--- config.mk ---
export PLATFORM = asap7
export DESIGN_NAME = pipe_result_buf_flat
export DESIGN_NICKNAME = d
export VERILOG_FILES = /design/src/rtl/pipe_result_buf_pkg.sv /design/src/rtl/pipe_result_buf_if.sv /design/src/rtl/pipe_result_buf_mem.sv /design/src/rtl/pipe_result_buf.sv /design/src/flat_wrapper.sv
export SDC_FILE = /design/constraint.sdc
export NUM_CORES = 1
export LEC_CHECK = 0
export BUFFER_PORTS_ARGS = -buffer_cell BUFx2_ASAP7_75t_R
export CORE_UTILIZATION = 35
export CORNER = TC
export DETAILED_ROUTE_END_ITERATION = 16
export PLACE_DENSITY = 0.62
export SETUP_SLACK_MARGIN = 30.0
export SKIP_LAST_GASP = 1
export SYNTH_ARGS = -nofsm -noshare
export SYNTH_HDL_FRONTEND = slang
export SYNTH_SLANG_ARGS = --single-unit
--- constraint.sdc ---
# times in ps, capacitances in fF
create_clock -name clk -period 310 [get_ports clk]
set_input_delay 46.5 -clock clk [delete_from_list [all_inputs] [get_ports clk]]
set_output_delay 46.5 -clock clk [all_outputs]
set_load 10 [all_outputs]
--- src/rtl/pipe_result_buf_pkg.sv ---
// Shared defaults, width helpers and entry type for the adder result buffer.
package pipe_result_buf_pkg;

    localparam int DW_DEFAULT    = 32;
    localparam int DEPTH_DEFAULT = 8;
    localparam int SKID_DEFAULT  = 4;

    typedef logic [DW_DEFAULT-1:0] res_t;

    function automatic int ptr_w(input int depth);
        return $clog2(depth);
    endfunction

    function automatic int cnt_w(input int depth);
        return $clog2(depth + 1);
    endfunction

endpackage

--- src/rtl/pipe_result_buf_if.sv ---
// Adder-to-buffer-to-consumer signal bundle; master is the adder/consumer side.
interface pipe_result_buf_if #(
    parameter int DW    = 32,
    parameter int DEPTH = 8
);
    logic                         flush;
    logic                         vld_i;
    logic [DW-1:0]                result_i;
    logic                         stall_o;
    logic [DW-1:0]                out_data;
    logic                         out_valid;
    logic                         out_ready;
    logic [$clog2(DEPTH+1)-1:0]   count;
    logic                         ovf;

    modport master (
        output flush, vld_i, result_i, out_ready,
        input  stall_o, out_data, out_valid, count, ovf
    );

    modport slave (
        input  flush, vld_i, result_i, out_ready,
        output stall_o, out_data, out_valid, count, ovf
    );
endinterface

--- src/rtl/pipe_result_buf_mem.sv ---
// Result storage array: one synchronous write port, one combinational read port.
// Latency: write visible on the read port the cycle after the write edge; no backpressure.
module pipe_result_buf_mem
    import pipe_result_buf_pkg::*;
#(
    parameter int DW    = DW_DEFAULT,
    parameter int DEPTH = DEPTH_DEFAULT
) (
    input  logic                     clk,
    input  logic                     i_we,
    input  logic [ptr_w(DEPTH)-1:0]  i_waddr,
    input  logic [DW-1:0]            i_wdata,
    input  logic [ptr_w(DEPTH)-1:0]  i_raddr,
    output logic [DW-1:0]            o_rdata
);
    logic [DW-1:0] r_mem [DEPTH];

    always_ff @(posedge clk) begin
        if (i_we)
            r_mem[i_waddr] <= i_wdata;
    end

    assign o_rdata = r_mem[i_raddr];
endmodule

--- src/rtl/pipe_result_buf.sv ---
// Circular result FIFO behind the pipelined adder; optional pop accumulator via PIPE_RESULT_BUF_ACC_EN.
// Latency: vld_i to out_valid 1 cycle, no bypass; 1 push + 1 pop per cycle.
// Backpressure: registered stall_o at count >= DEPTH-SKID; overflowing pushes drop and set sticky ovf.
module pipe_result_buf
    import pipe_result_buf_pkg::*;
#(
    parameter int DW    = DW_DEFAULT,
    parameter int DEPTH = DEPTH_DEFAULT,
    parameter int SKID  = SKID_DEFAULT
) (
    input  logic                 clk,
    input  logic                 resetn,
    pipe_result_buf_if.slave     bus
`ifdef PIPE_RESULT_BUF_ACC_EN
    ,
    output logic [DW+7:0]        acc
`endif
);
    localparam int AW = ptr_w(DEPTH);
    localparam int CW = cnt_w(DEPTH);
    localparam logic [CW-1:0] FULL_CNT  = CW'(DEPTH);
    localparam logic [CW-1:0] STALL_CNT = CW'(DEPTH - SKID);

    logic [AW-1:0] r_wr_ptr;
    logic [AW-1:0] r_rd_ptr;
    logic [CW-1:0] r_count;
    logic          r_stall;
    logic          r_ovf;

    logic          w_push;
    logic          w_pop;
    logic [CW-1:0] w_count_nxt;
    logic [DW-1:0] w_rdata;

    // A pop frees a slot in the same cycle, so a full buffer still accepts a push.
    assign w_pop  = (r_count != '0) & bus.out_ready;
    assign w_push = bus.vld_i & ((r_count != FULL_CNT) | w_pop);

    always_comb begin
        w_count_nxt = r_count;
        if (w_push && !w_pop)
            w_count_nxt = r_count + CW'(1);
        else if (!w_push && w_pop)
            w_count_nxt = r_count - CW'(1);
    end

    always_ff @(posedge clk or posedge resetn) begin
        if (resetn) begin
            r_wr_ptr <= '0;
            r_rd_ptr <= '0;
            r_count  <= '0;
            r_stall  <= 1'b0;
            r_ovf    <= 1'b0;
        end else if (bus.flush) begin
            r_wr_ptr <= '0;
            r_rd_ptr <= '0;
            r_count  <= '0;
            r_stall  <= 1'b0;
            r_ovf    <= 1'b0;
        end else begin
            if (w_push)
                r_wr_ptr <= r_wr_ptr + AW'(1);
            if (w_pop)
                r_rd_ptr <= r_rd_ptr + AW'(1);
            r_count <= w_count_nxt;
            r_stall <= (w_count_nxt >= STALL_CNT);
            if (bus.vld_i && !w_push)
                r_ovf <= 1'b1;
        end
    end

    pipe_result_buf_mem #(
        .DW    (DW),
        .DEPTH (DEPTH)
    ) u_mem (
        .clk     (clk),
        .i_we    (w_push & ~bus.flush),
        .i_waddr (r_wr_ptr),
        .i_wdata (bus.result_i),
        .i_raddr (r_rd_ptr),
        .o_rdata (w_rdata)
    );

    assign bus.out_data  = w_rdata;
    assign bus.out_valid = (r_count != '0);
    assign bus.count     = r_count;
    assign bus.stall_o   = r_stall;
    assign bus.ovf       = r_ovf;

`ifdef PIPE_RESULT_BUF_ACC_EN
    logic [DW+7:0] r_acc;

    always_ff @(posedge clk or posedge resetn) begin
        if (resetn)
            r_acc <= '0;
        else if (bus.flush)
            r_acc <= '0;
        else if (w_pop)
            r_acc <= r_acc + {8'd0, w_rdata};
    end

    assign acc = r_acc;
`endif
endmodule

--- src/flat_wrapper.sv ---
// flat-port wrapper written by rule: the top's interface ports become plain ports
module pipe_result_buf_flat import pipe_result_buf_pkg::*;
#(
    parameter int DW    = DW_DEFAULT,
    parameter int DEPTH = DEPTH_DEFAULT,
    parameter int SKID  = SKID_DEFAULT
)
  (clk, resetn, bus_flush, bus_vld_i, bus_result_i, bus_out_ready, bus_stall_o, bus_out_data, bus_out_valid, bus_count, bus_ovf);
  pipe_result_buf_if #(.DW(DW), .DEPTH(DEPTH)) bus_i ();
  input  logic clk;
  input  logic resetn;
  input wire logic [$bits(bus_i.flush)-1:0] bus_flush;
  input wire logic [$bits(bus_i.vld_i)-1:0] bus_vld_i;
  input wire logic [$bits(bus_i.result_i)-1:0] bus_result_i;
  input wire logic [$bits(bus_i.out_ready)-1:0] bus_out_ready;
  output wire logic [$bits(bus_i.stall_o)-1:0] bus_stall_o;
  output wire logic [$bits(bus_i.out_data)-1:0] bus_out_data;
  output wire logic [$bits(bus_i.out_valid)-1:0] bus_out_valid;
  output wire logic [$bits(bus_i.count)-1:0] bus_count;
  output wire logic [$bits(bus_i.ovf)-1:0] bus_ovf;
  assign bus_i.flush = bus_flush;
  assign bus_i.vld_i = bus_vld_i;
  assign bus_i.result_i = bus_result_i;
  assign bus_i.out_ready = bus_out_ready;
  assign bus_stall_o = bus_i.stall_o;
  assign bus_out_data = bus_i.out_data;
  assign bus_out_valid = bus_i.out_valid;
  assign bus_count = bus_i.count;
  assign bus_ovf = bus_i.ovf;
  pipe_result_buf #(.DW(DW), .DEPTH(DEPTH), .SKID(SKID)) u_core (.clk(clk), .resetn(resetn), .bus(bus_i));
endmodule
==> results of run 1 <==
-- state kept, by name, summed over array words and instances (netlist names) --
register	flops
u_core.bus.count	4
u_core.u_mem.r_mem	256
u_core.bus.ovf	1
u_core.r_wr_ptr	3
u_core.r_rd_ptr	3
u_core.bus.stall_o	1
-- timing repair --
action	in CTS	in global routing
gates cloned	3	7
setup buffers	9	9
hold buffers	33	0
resized for setup	127	46
endpoints found under the setup margin	89	183
pin swaps	6	5
endpoints found under the hold margin	109	0
-- stage by stage --
step / std cells / utilization [%] / area [um^2] / setup slack [ps]
after detailed placement: 1708 / 37.0 / 196 / -0.995
after global routing: 1792 / 40.1 / 213 / -89.4
final: 1792 / 40.1 / 213 / -79.1
after global placement: 1708 / 37.0 / 196 / 0.673
after floorplan: 1517 / - / 188 / 29.8
after CTS: 1776 / 39.5 / 210 / -80.3
-- worst max-delay path, cell delays in order (launching register included) --
cell and delay, ps:
DFFASRHQNx1 70, BUFx6f 30, BUFx24 29, OA211x2 40, OR3x1 35, OA21x2 22
BUFx6f 23
-- power breakdown --
part	internal, uW	switching, uW	total, uW
Clock	432	354	787
Combinational	610	619	1230
Sequential	1340	118	1460
-- logic make-up (layout without fill, tap and decap cells) --
logic type | Yosys count | after routing | share of synthesized area, %
buffers and inverters | 309 | 413 | 10.5
AO/OA/AOI/OAI | 562 | 562 | 29.9
flip-flops | 268 | 268 | 42.2
other | 1 | 12 | 0.0233
AND/OR/NAND/NOR | 362 | 363 | 17.1
XOR/XNOR | 4 | 4 | 0.342
-- cells in the final DEF (no fill, tap or decap), drive strengths merged --
| cell | synthesis | routed |
|---|---|---|
| AND2 | 9 | 10 |
| AND3 | 164 | 164 |
| AND4 | 5 | 5 |
| AND5 | 1 | 1 |
| AO21 | 322 | 322 |
| AO31 | 1 | 1 |
| AOI21 | 99 | 99 |
| AOI211 | 2 | 2 |
| BUF | 133 | 237 |
| DFFASRHQN | 12 | 12 |
| DFFHQN | 256 | 256 |
| INV | 176 | 176 |
| NAND2 | 102 | 102 |
| NAND3 | 1 | 1 |
| NOR2 | 38 | 38 |
| OA21 | 35 | 35 |
| OA211 | 101 | 101 |
| OAI21 | 2 | 2 |
| OR2 | 2 | 2 |
| OR3 | 36 | 36 |
| OR4 | 4 | 4 |
| TIEHI | 1 | 12 |
| XNOR2 | 4 | 4 |
-- worst max-delay path by stage --
stage | startpoint | endpoint | slack (ps) | cells after the start
detailed placement | u_core.r_rd_ptr[1]$_DFFE_PP0P_ | bus_out_data[10] | -1 | 7
global placement | u_core.r_rd_ptr[1]$_DFFE_PP0P_ | bus_out_data[10] | 0.7 | 7
CTS | u_core.r_rd_ptr[1]$_DFFE_PP0P_ | bus_out_data[14] | -80 | 8
global route | u_core.r_rd_ptr[1]$_DFFE_PP0P_ | bus_out_data[17] | -89 | 7
finish | u_core.r_rd_ptr[1]$_DFFE_PP0P_ | bus_out_data[7] | -79 | 6
floorplan | u_core.r_rd_ptr[1]$_DFFE_PP0P_ | bus_out_data[22] | 30 | 6
-- routing by layer --
| metal | global-route usage [%] | wire [um] |
|---|---|---|
| M7 | 0 | 0 |
| M6 | 0 | 0 |
| M5 | 1.25 | 82 |
| M4 | 1.53 | 409 |
| M3 | 17.5 | 2300 |
| M2 | 20.6 | 1880 |
-- cell type report --
class	count	share of cell area, %
tap	170	2.33
timing repair buffer	214	11.7
sequential	268	37.2
tie	12	0.246
clock buffer	23	2.98
multi-input combinational	929	41.9
inverter	176	3.70
==> results.cfg, run 1 <==
[status]
status = finished, violations left
violations = setup timing

[detailed_routing]
drtAntennaViolNets = 0
viasPerCell = 7.84
wire_per_inst_um = 2.61
totalWireLength_mm = 4.67
num_vias = 14100
drt_first_iter_violations = 306
remaining_drc_errors = 0
dr.pass1.iters = 4

[floorplan]
io_pins = 76
die_x_um = 25.2
coreArea_um2 = 530
die_area_um2 = 633
rows = 85
die_h_um = 25.2
start_util_pct = 35.4

[sta]
rsz0062_at_grt = yes
post-route-period-util_pct = 126
min_period_ps = 389
worst_slew_pin_slew_ps = 118
setup_tns_ps = -2420
final-setup-viol-count = 32
skew_ps = 7.43
hold_viol = 0
max_slew_margin_pct = 63.2
drv_slew = 0
holdWs_ps = 3.87
max_freq_mhz = 2570
setup_slack_ps = -79.1

[placement]
dpl.hpwl_mm = 2.88
port_buffers = 75
gp_congestion = 0.543

[logic_synthesis]
synth_most_common_cell = AO21x1
synth_ff_type = DFFHQNx1
avgSynthCellArea_um2 = 0.125
ys_seq_area_share_pct = 42.2
synth_seq_cells = 268
ys_top_cells_by_area = DFFHQNx1 40%, AO21x1 14%, AND3x1 7.6%
netlist.top_cell.by_area = DFFHQNx1
netlist_area_um2 = 188
postSynthCellCount = 1506
synth_common_cells = 303 x AO21x1, 256 x DFFHQNx1, 175 x INVx1
synth_top_area_share_pct = 39.7
synth-async-reset-ratio_pct = 4.48
ys_warn_count = 1
synthDistinctLibCells = 31

[critical_path]
reg2reg_slack_ps = 35
path_max_fanout = 20
critPathKind = reg2out
timing.rr.end = u_core.u_mem.r_mem[3][16]$_DFFE_PP_
endpoint_kind = primary output
worstRegToRegCells = 5
required_ps = 264
r2r-start = u_core.r_wr_ptr[1]$_DFFE_PP0P_
arrival_ps = 343
start_kind = register

[layout]
fillers = 2611
areaGrowthSynthToFinish_pct = 13.4
seqCellArea_um2 = 79.2
layout.nets = 1654
multi_input_area_um2 = 89.2
diodes = 0
drive_gt1_share_pct = 25.9

[global_routing]
grt.overflow.total = 0
grt_pass1_vias = 12300
grt_start_max_net_pins = 34
grt_use_total_pct = 8.47
grt_pass1_wl_mm = 6.90

[cts]
cts_tree = done
clock_path_buffers = 3
root_buffer = BUFx8
cts_num_sinks = 268
clk_latency_ps = 84
cts_made_buffers = 16
htreeDepth = 1
path_clk_slew_ps = 16

[worst_hold_path]
hold_path_class = in2async

[power]
powerDensity_mw_per_mm2 = 16300
power_uw = 3480
total_leakage_power_uw = 0.209
irDropWorstVdd_uv = 4490

[flow_run]
drv_cap = 0
No activity file was read; power rests on OpenSTA's default activity.
==> inputs of run 2 (changes only) <==
RECOVER_POWER = 100   (was unset)
==> run 2 against run 1 <==
The run still ends with setup timing unresolved. Global-route usage stayed put. Sequential cell count stayed put. Power is 0.26% lower. Utilization is 0.29 points lower. Die area stayed put. Clock power hardly changed. Via count is 1.1% lower. Hold slack worse by 0.46 ps. First-iteration DRC count is 8.5% lower. Sequential power hardly changed. Cell count stayed put. Critical path type unchanged. Critical endpoint is now bus_out_data[14]. Largest cell class unchanged. Highest routed layer unchanged.
==> results.cfg, run 2 (synthesis results as in run 1) <==
[sta]
skew_ps = 7.25
worst_slew_pin_slew_ps = 137
setup_slack_ps = -78.4
drv_slew = 0
post-route-period-util_pct = 125
min_period_ps = 388
final-setup-viol-count = 32
rsz0062_at_grt = yes
hold_viol = 0
max_slew_margin_pct = 57.1
holdWs_ps = 3.41
setup_tns_ps = -2413
max_freq_mhz = 2570

[critical_path]
timing.rr.end = u_core.u_mem.r_mem[4][24]$_DFFE_PP_
required_ps = 264
worstSetupEndpoint = bus_out_data[14]
arrival_ps = 342
startpoint = u_core.r_rd_ptr[1]$_DFFE_PP0P_
critPathKind = reg2out
reg2reg_slack_ps = 8
endpoint_kind = primary output
worstRegToRegCells = 7
path_max_fanout = 5
start_kind = register
r2r-start = u_core.bus.count[0]$_DFF_PP0_

[detailed_routing]
wire_per_inst_um = 2.61
viasPerCell = 7.76
drt_first_iter_violations = 280
wl_m3_mm = 2.30
remaining_drc_errors = 0
totalWireLength_mm = 4.67
drtAntennaViolNets = 0
num_vias = 13900
drt-m2-wl_mm = 1.88
dr.pass1.iters = 4
wl_m4_um = 414

[cts]
path_clk_slew_ps = 16
clk_latency_ps = 83
cts_made_buffers = 16
root_buffer = BUFx8
htreeDepth = 1
cts_num_sinks = 268
cts_tree = done
clock_path_buffers = 3

[placement]
gp_congestion = 0.543
port_buffers = 75
dpl.hpwl_mm = 2.88

[floorplan]
coreArea_um2 = 530
io_pins = 76
die_area_um2 = 633
start_util_pct = 35.4
rows = 85
die_h_um = 25.2
die_x_um = 25.2

[worst_hold_path]
hold_path_class = in2async

[status]
violations = setup timing
status = finished, violations left

[global_routing]
grt.overflow.total = 0
grt_start_max_net_pins = 34
grt_pass1_wl_mm = 6.90
grt_pass1_vias = 12300
grt_use_total_pct = 8.47

[layout]
areaGrowthSynthToFinish_pct = 12.5
final_util_pct = 39.9
final_cell_mix = 303 x AO21x1, 256 x DFFHQNx1, 170 x INVx1, 164 x AND3x1, 102 x NAND2x1
diodes = 0
largest_reg_flops = 256
layout.nets = 1654
multi_input_area_um2 = 89.0
regMostFlops = u_core.u_mem.r_mem
mostFrequentLayoutCell = AO21x1
fillers = 2629
seqCellArea_um2 = 79.2
drive_gt1_share_pct = 25.7

[power]
irDropWorstVdd_uv = 4480
total_leakage_power_uw = 0.205
powerDensity_mw_per_mm2 = 16400

[flow_run]
drv_cap = 0
[run 2: worst max-delay path, cell delays in order, from the launching register on]
cell,delay [ps]
DFFASRHQNx1,67
BUFx6f,29
BUFx6f,21
BUFx16f,22
NAND2x1,8
OA211x2,35
AO21x1,22
OA21x2,25
BUFx6f,23
[run 2: worst min-delay path by stage]
stage / from / to / slack, ps / cells after the start
2_1_floorplan: resetn / u_core.bus.count[0]$_DFF_PP0_ / 50 / 1
3_3_place_gp: u_core.u_mem.r_mem[3][26]$_DFFE_PP_ / u_core.u_mem.r_mem[3][26]$_DFFE_PP_ / 65 / 2
3_5_place_dp: u_core.u_mem.r_mem[1][0]$_DFFE_PP_ / u_core.u_mem.r_mem[1][0]$_DFFE_PP_ / 65 / 2
4_1_cts: resetn / u_core.bus.stall_o$_DFF_PP0_ / 1 / 3
5_1_grt: resetn / u_core.bus.stall_o$_DFF_PP0_ / 1 / 3
6_report: resetn / u_core.bus.stall_o$_DFF_PP0_ / 3 / 3
[run 2: layout make-up]
type                            instances  share of cell area [%]
Tie cell                               12                   0.248
Timing Repair Buffer                  214                    11.1
Multi-Input combinational cell        929                    42.1
Sequential cell                       268                    37.5
Tap cell                              170                    2.34
Clock buffer                           23                    3.00
Inverter                              176                    3.70
[run 2: through the flow]
| stage | setup WS, ps | total power, uW | instances | cell area (um^2) |
|---|---|---|---|---|
| 4_1_cts | -80.3 | 3470 | 1776 | 210 |
| 3_5_place_dp | -0.995 | 2590 | 1708 | 196 |
| 5_1_grt | -89.4 | 3560 | 1792 | 211 |
| 6_report | -78.4 | 3470 | 1792 | 211 |
| 2_1_floorplan | 29.8 | 2420 | 1517 | 188 |
| 3_3_place_gp | 0.673 | 2580 | 1708 | 196 |
[run 2: power breakdown]
group,internal [uW],switching (uW)
Sequential,1340,118
Clock,432,354
Combinational,603,618
[run 2: repair_timing]
| item | in CTS | in global routing |
|---|---|---|
| setup buffers | 9 | 9 |
| pin swaps | 6 | 5 |
| hold endpoints to repair | 109 | 0 |
| cloned | 3 | 7 |
| endpoints found under the setup margin | 89 | 183 |
| hold buffers | 33 | 0 |
| resized for setup | 127 | 46 |
[run 2: metal layers]
| metal | global-route usage, % | part of all wire [%] | up-vias |
|---|---|---|---|
| M7 | 0 | 0 | - |
| M6 | 0 | 0 | 0 |
| M5 | 1.25 | 1.8 | 0 |
| M4 | 1.53 | 8.9 | 82 |
| M3 | 17.5 | 49 | 740 |
| M2 | 20.6 | 40 | 7769 |
| M1 | - | - | 5309 |
==> inputs of run 3 (changes only) <==
CELL_PAD_IN_SITES_DETAIL_PLACEMENT = 0   (was unset)
CELL_PAD_IN_SITES_GLOBAL_PLACEMENT = 1   (was unset)
PLACE_DENSITY = 0.72   (was 0.62)
==> run 3 against run 2 <==
The run still ends with setup timing unresolved. Power increased by 1.6%. Clock skew about the same. Fmax down 0.34%. Count of clock-buffer cells in the layout is 4 higher. Sequential cell count unchanged. Global-route usage increased by 0.53 points.
==> results.cfg, run 3 (synthesis results as in run 1) <==
[floorplan]
rows = 85
io_pins = 76
die_area_um2 = 633
start_util_pct = 35.4
die_h_um = 25.2
die_x_um = 25.2
coreArea_um2 = 530

[layout]
regMostFlops = u_core.u_mem.r_mem
seqCellArea_um2 = 79.2
drive_gt1_share_pct = 26.9
multi_input_area_um2 = 89.1
diodes = 0
areaGrowthSynthToFinish_pct = 14.8
mostFrequentLayoutCell = AO21x1
largest_reg_flops = 256
fillers = 2585
final_util_pct = 40.6
final_cell_mix = 303 x AO21x1, 256 x DFFHQNx1, 172 x INVx1, 164 x AND3x1, 116 x BUFx2
layout.nets = 1676

[cts]
root_buffer = BUFx8
clock_path_buffers = 3
cts_num_sinks = 268
htreeDepth = 1
cts_tree = done
clk_latency_ps = 85
path_clk_slew_ps = 16
cts_made_buffers = 17

[sta]
post-route-period-util_pct = 126
setup_slack_ps = -79.8
max_slew_margin_pct = 48.1
min_period_ps = 390
worst_slew_pin_slew_ps = 166
drv_slew = 0
setup_tns_ps = -2474
rsz0062_at_grt = yes
max_freq_mhz = 2570
skew_ps = 7.29
hold_viol = 0
final-setup-viol-count = 41

[global_routing]
grt_pass1_vias = 12500
grt.overflow.total = 0
grt_use_total_pct = 9.00
grt_pass1_wl_mm = 7.26
grt_start_max_net_pins = 69

[detailed_routing]
wl_m4_um = 484
drt_first_iter_violations = 315
wire_per_inst_um = 2.79
viasPerCell = 7.96
drt-m2-wl_mm = 2.04
wl_m3_mm = 2.45
dr.pass1.iters = 4
remaining_drc_errors = 0
totalWireLength_mm = 5.08
num_vias = 14500
drtAntennaViolNets = 0

[power]
powerDensity_mw_per_mm2 = 16300
total_leakage_power_uw = 0.214
irDropWorstVdd_uv = 4700

[placement]
pre_cts_slack_ps = -7.63
port_buffers = 75
gp_congestion = 0.557
dpl.hpwl_mm = 2.80

[critical_path]
cp_top_family = buffers and inverters
path_cells = BUFx6f -> BUFx6f -> BUFx12f -> NAND2x1 -> OA211x2 -> OR3x1 -> OA21x2 -> BUFx6f
required_ps = 264
endpoint_kind = primary output
critPathKind = reg2out
start_kind = register
critPathBufInv = 4
slowest_delay_ps = 59
critPathSlowestCell = DFFASRHQNx1
arrival_ps = 343
cpMostUsedCell = BUFx6f
path_max_fanout = 16

[flow_run]
drv_cap = 0

[status]
status = finished, violations left
violations = setup timing

[worst_hold_path]
hold_path_class = in2reg
[run 3: cell count changes in the layout (fill, tap and decap cells not counted), sizes merged]
cell / before / now
BUF: 237 / 263
AND2: 10 / 9
CKINVDC: 0 / 1
[run 3: area by class of cell]
class,instances,area share [%]
clock buffer,27,2.94
clock inverter,1,0.149
inverter,176,3.60
multi-input combinational,928,41.3
sequential,268,36.7
tap,170,2.30
tie,12,0.243
timing repair buffer,236,12.7
[run 3: layer usage]
metal | GRT usage (%) | share of wire (%) | vias to the layer above
M3 | 18.3 | 48 | 946
M1 | - | - | 5356
M6 | 0 | 0 | 0
M2 | 22.3 | 40 | 8072
M4 | 1.65 | 9.5 | 98
M5 | 1.25 | 2.1 | 0
M7 | 0 | 0 | -
[run 3: metrics by stage]
step,hold slack (ps),instance area (um^2),std cells,total power [uW]
2_1_floorplan,50.1,188,1517,2420
3_3_place_gp,58.5,196,1705,2590
3_5_place_dp,59.5,196,1705,2600
4_1_cts,2.42,213,1790,3510
5_1_grt,0.814,216,1818,3610
6_report,1.13,216,1818,3520
[run 3: final timing paths]
kind / from / endpoint / slack [ps] / cells after the start
max in group asynchronous: resetn / u_core.r_wr_ptr[2]$_DFFE_PP0P_ / 279 / 3
min in group asynchronous: resetn / u_core.bus.stall_o$_DFF_PP0_ / 3 / 3
worst min register to register: u_core.bus.ovf$_DFFE_PP0P_ / u_core.bus.ovf$_DFFE_PP0P_ / 60 / 1
worst max-delay path: u_core.r_rd_ptr[0]$_DFFE_PP0P_ / bus_out_data[1] / -80 / 8
worst max register to register: u_core.bus.count[0]$_DFF_PP0_ / u_core.u_mem.r_mem[5][19]$_DFFE_PP_ / -9 / 9
worst min-delay path: bus_flush / u_core.r_wr_ptr[1]$_DFFE_PP0P_ / 1 / 3
[run 3: tightest hold or removal path: stages]
cell	delay (ps)
BUFx2	20
NOR2x1	12
AND2x2	19
[run 3: where the power goes]
part | leakage [uW] | switching [uW] | internal, uW
Clock | 0.00973 | 369 | 422
Combinational | 0.145 | 631 | 638
Sequential | 0.0591 | 118 | 1340
Total | 0.214 | 1120 | 2400
[run 3: repair_timing]
| action | 4_1_cts | 5_1_grt |
|---|---|---|
| setup buffers | 16 | 12 |
| setup endpoints to repair | 146 | 261 |
| resized for setup | 152 | 60 |
| hold buffers | 33 | 0 |
| endpoints found under the hold margin | 109 | 0 |
| cloned | 8 | 16 |
| pin swaps | 2 | 16 |
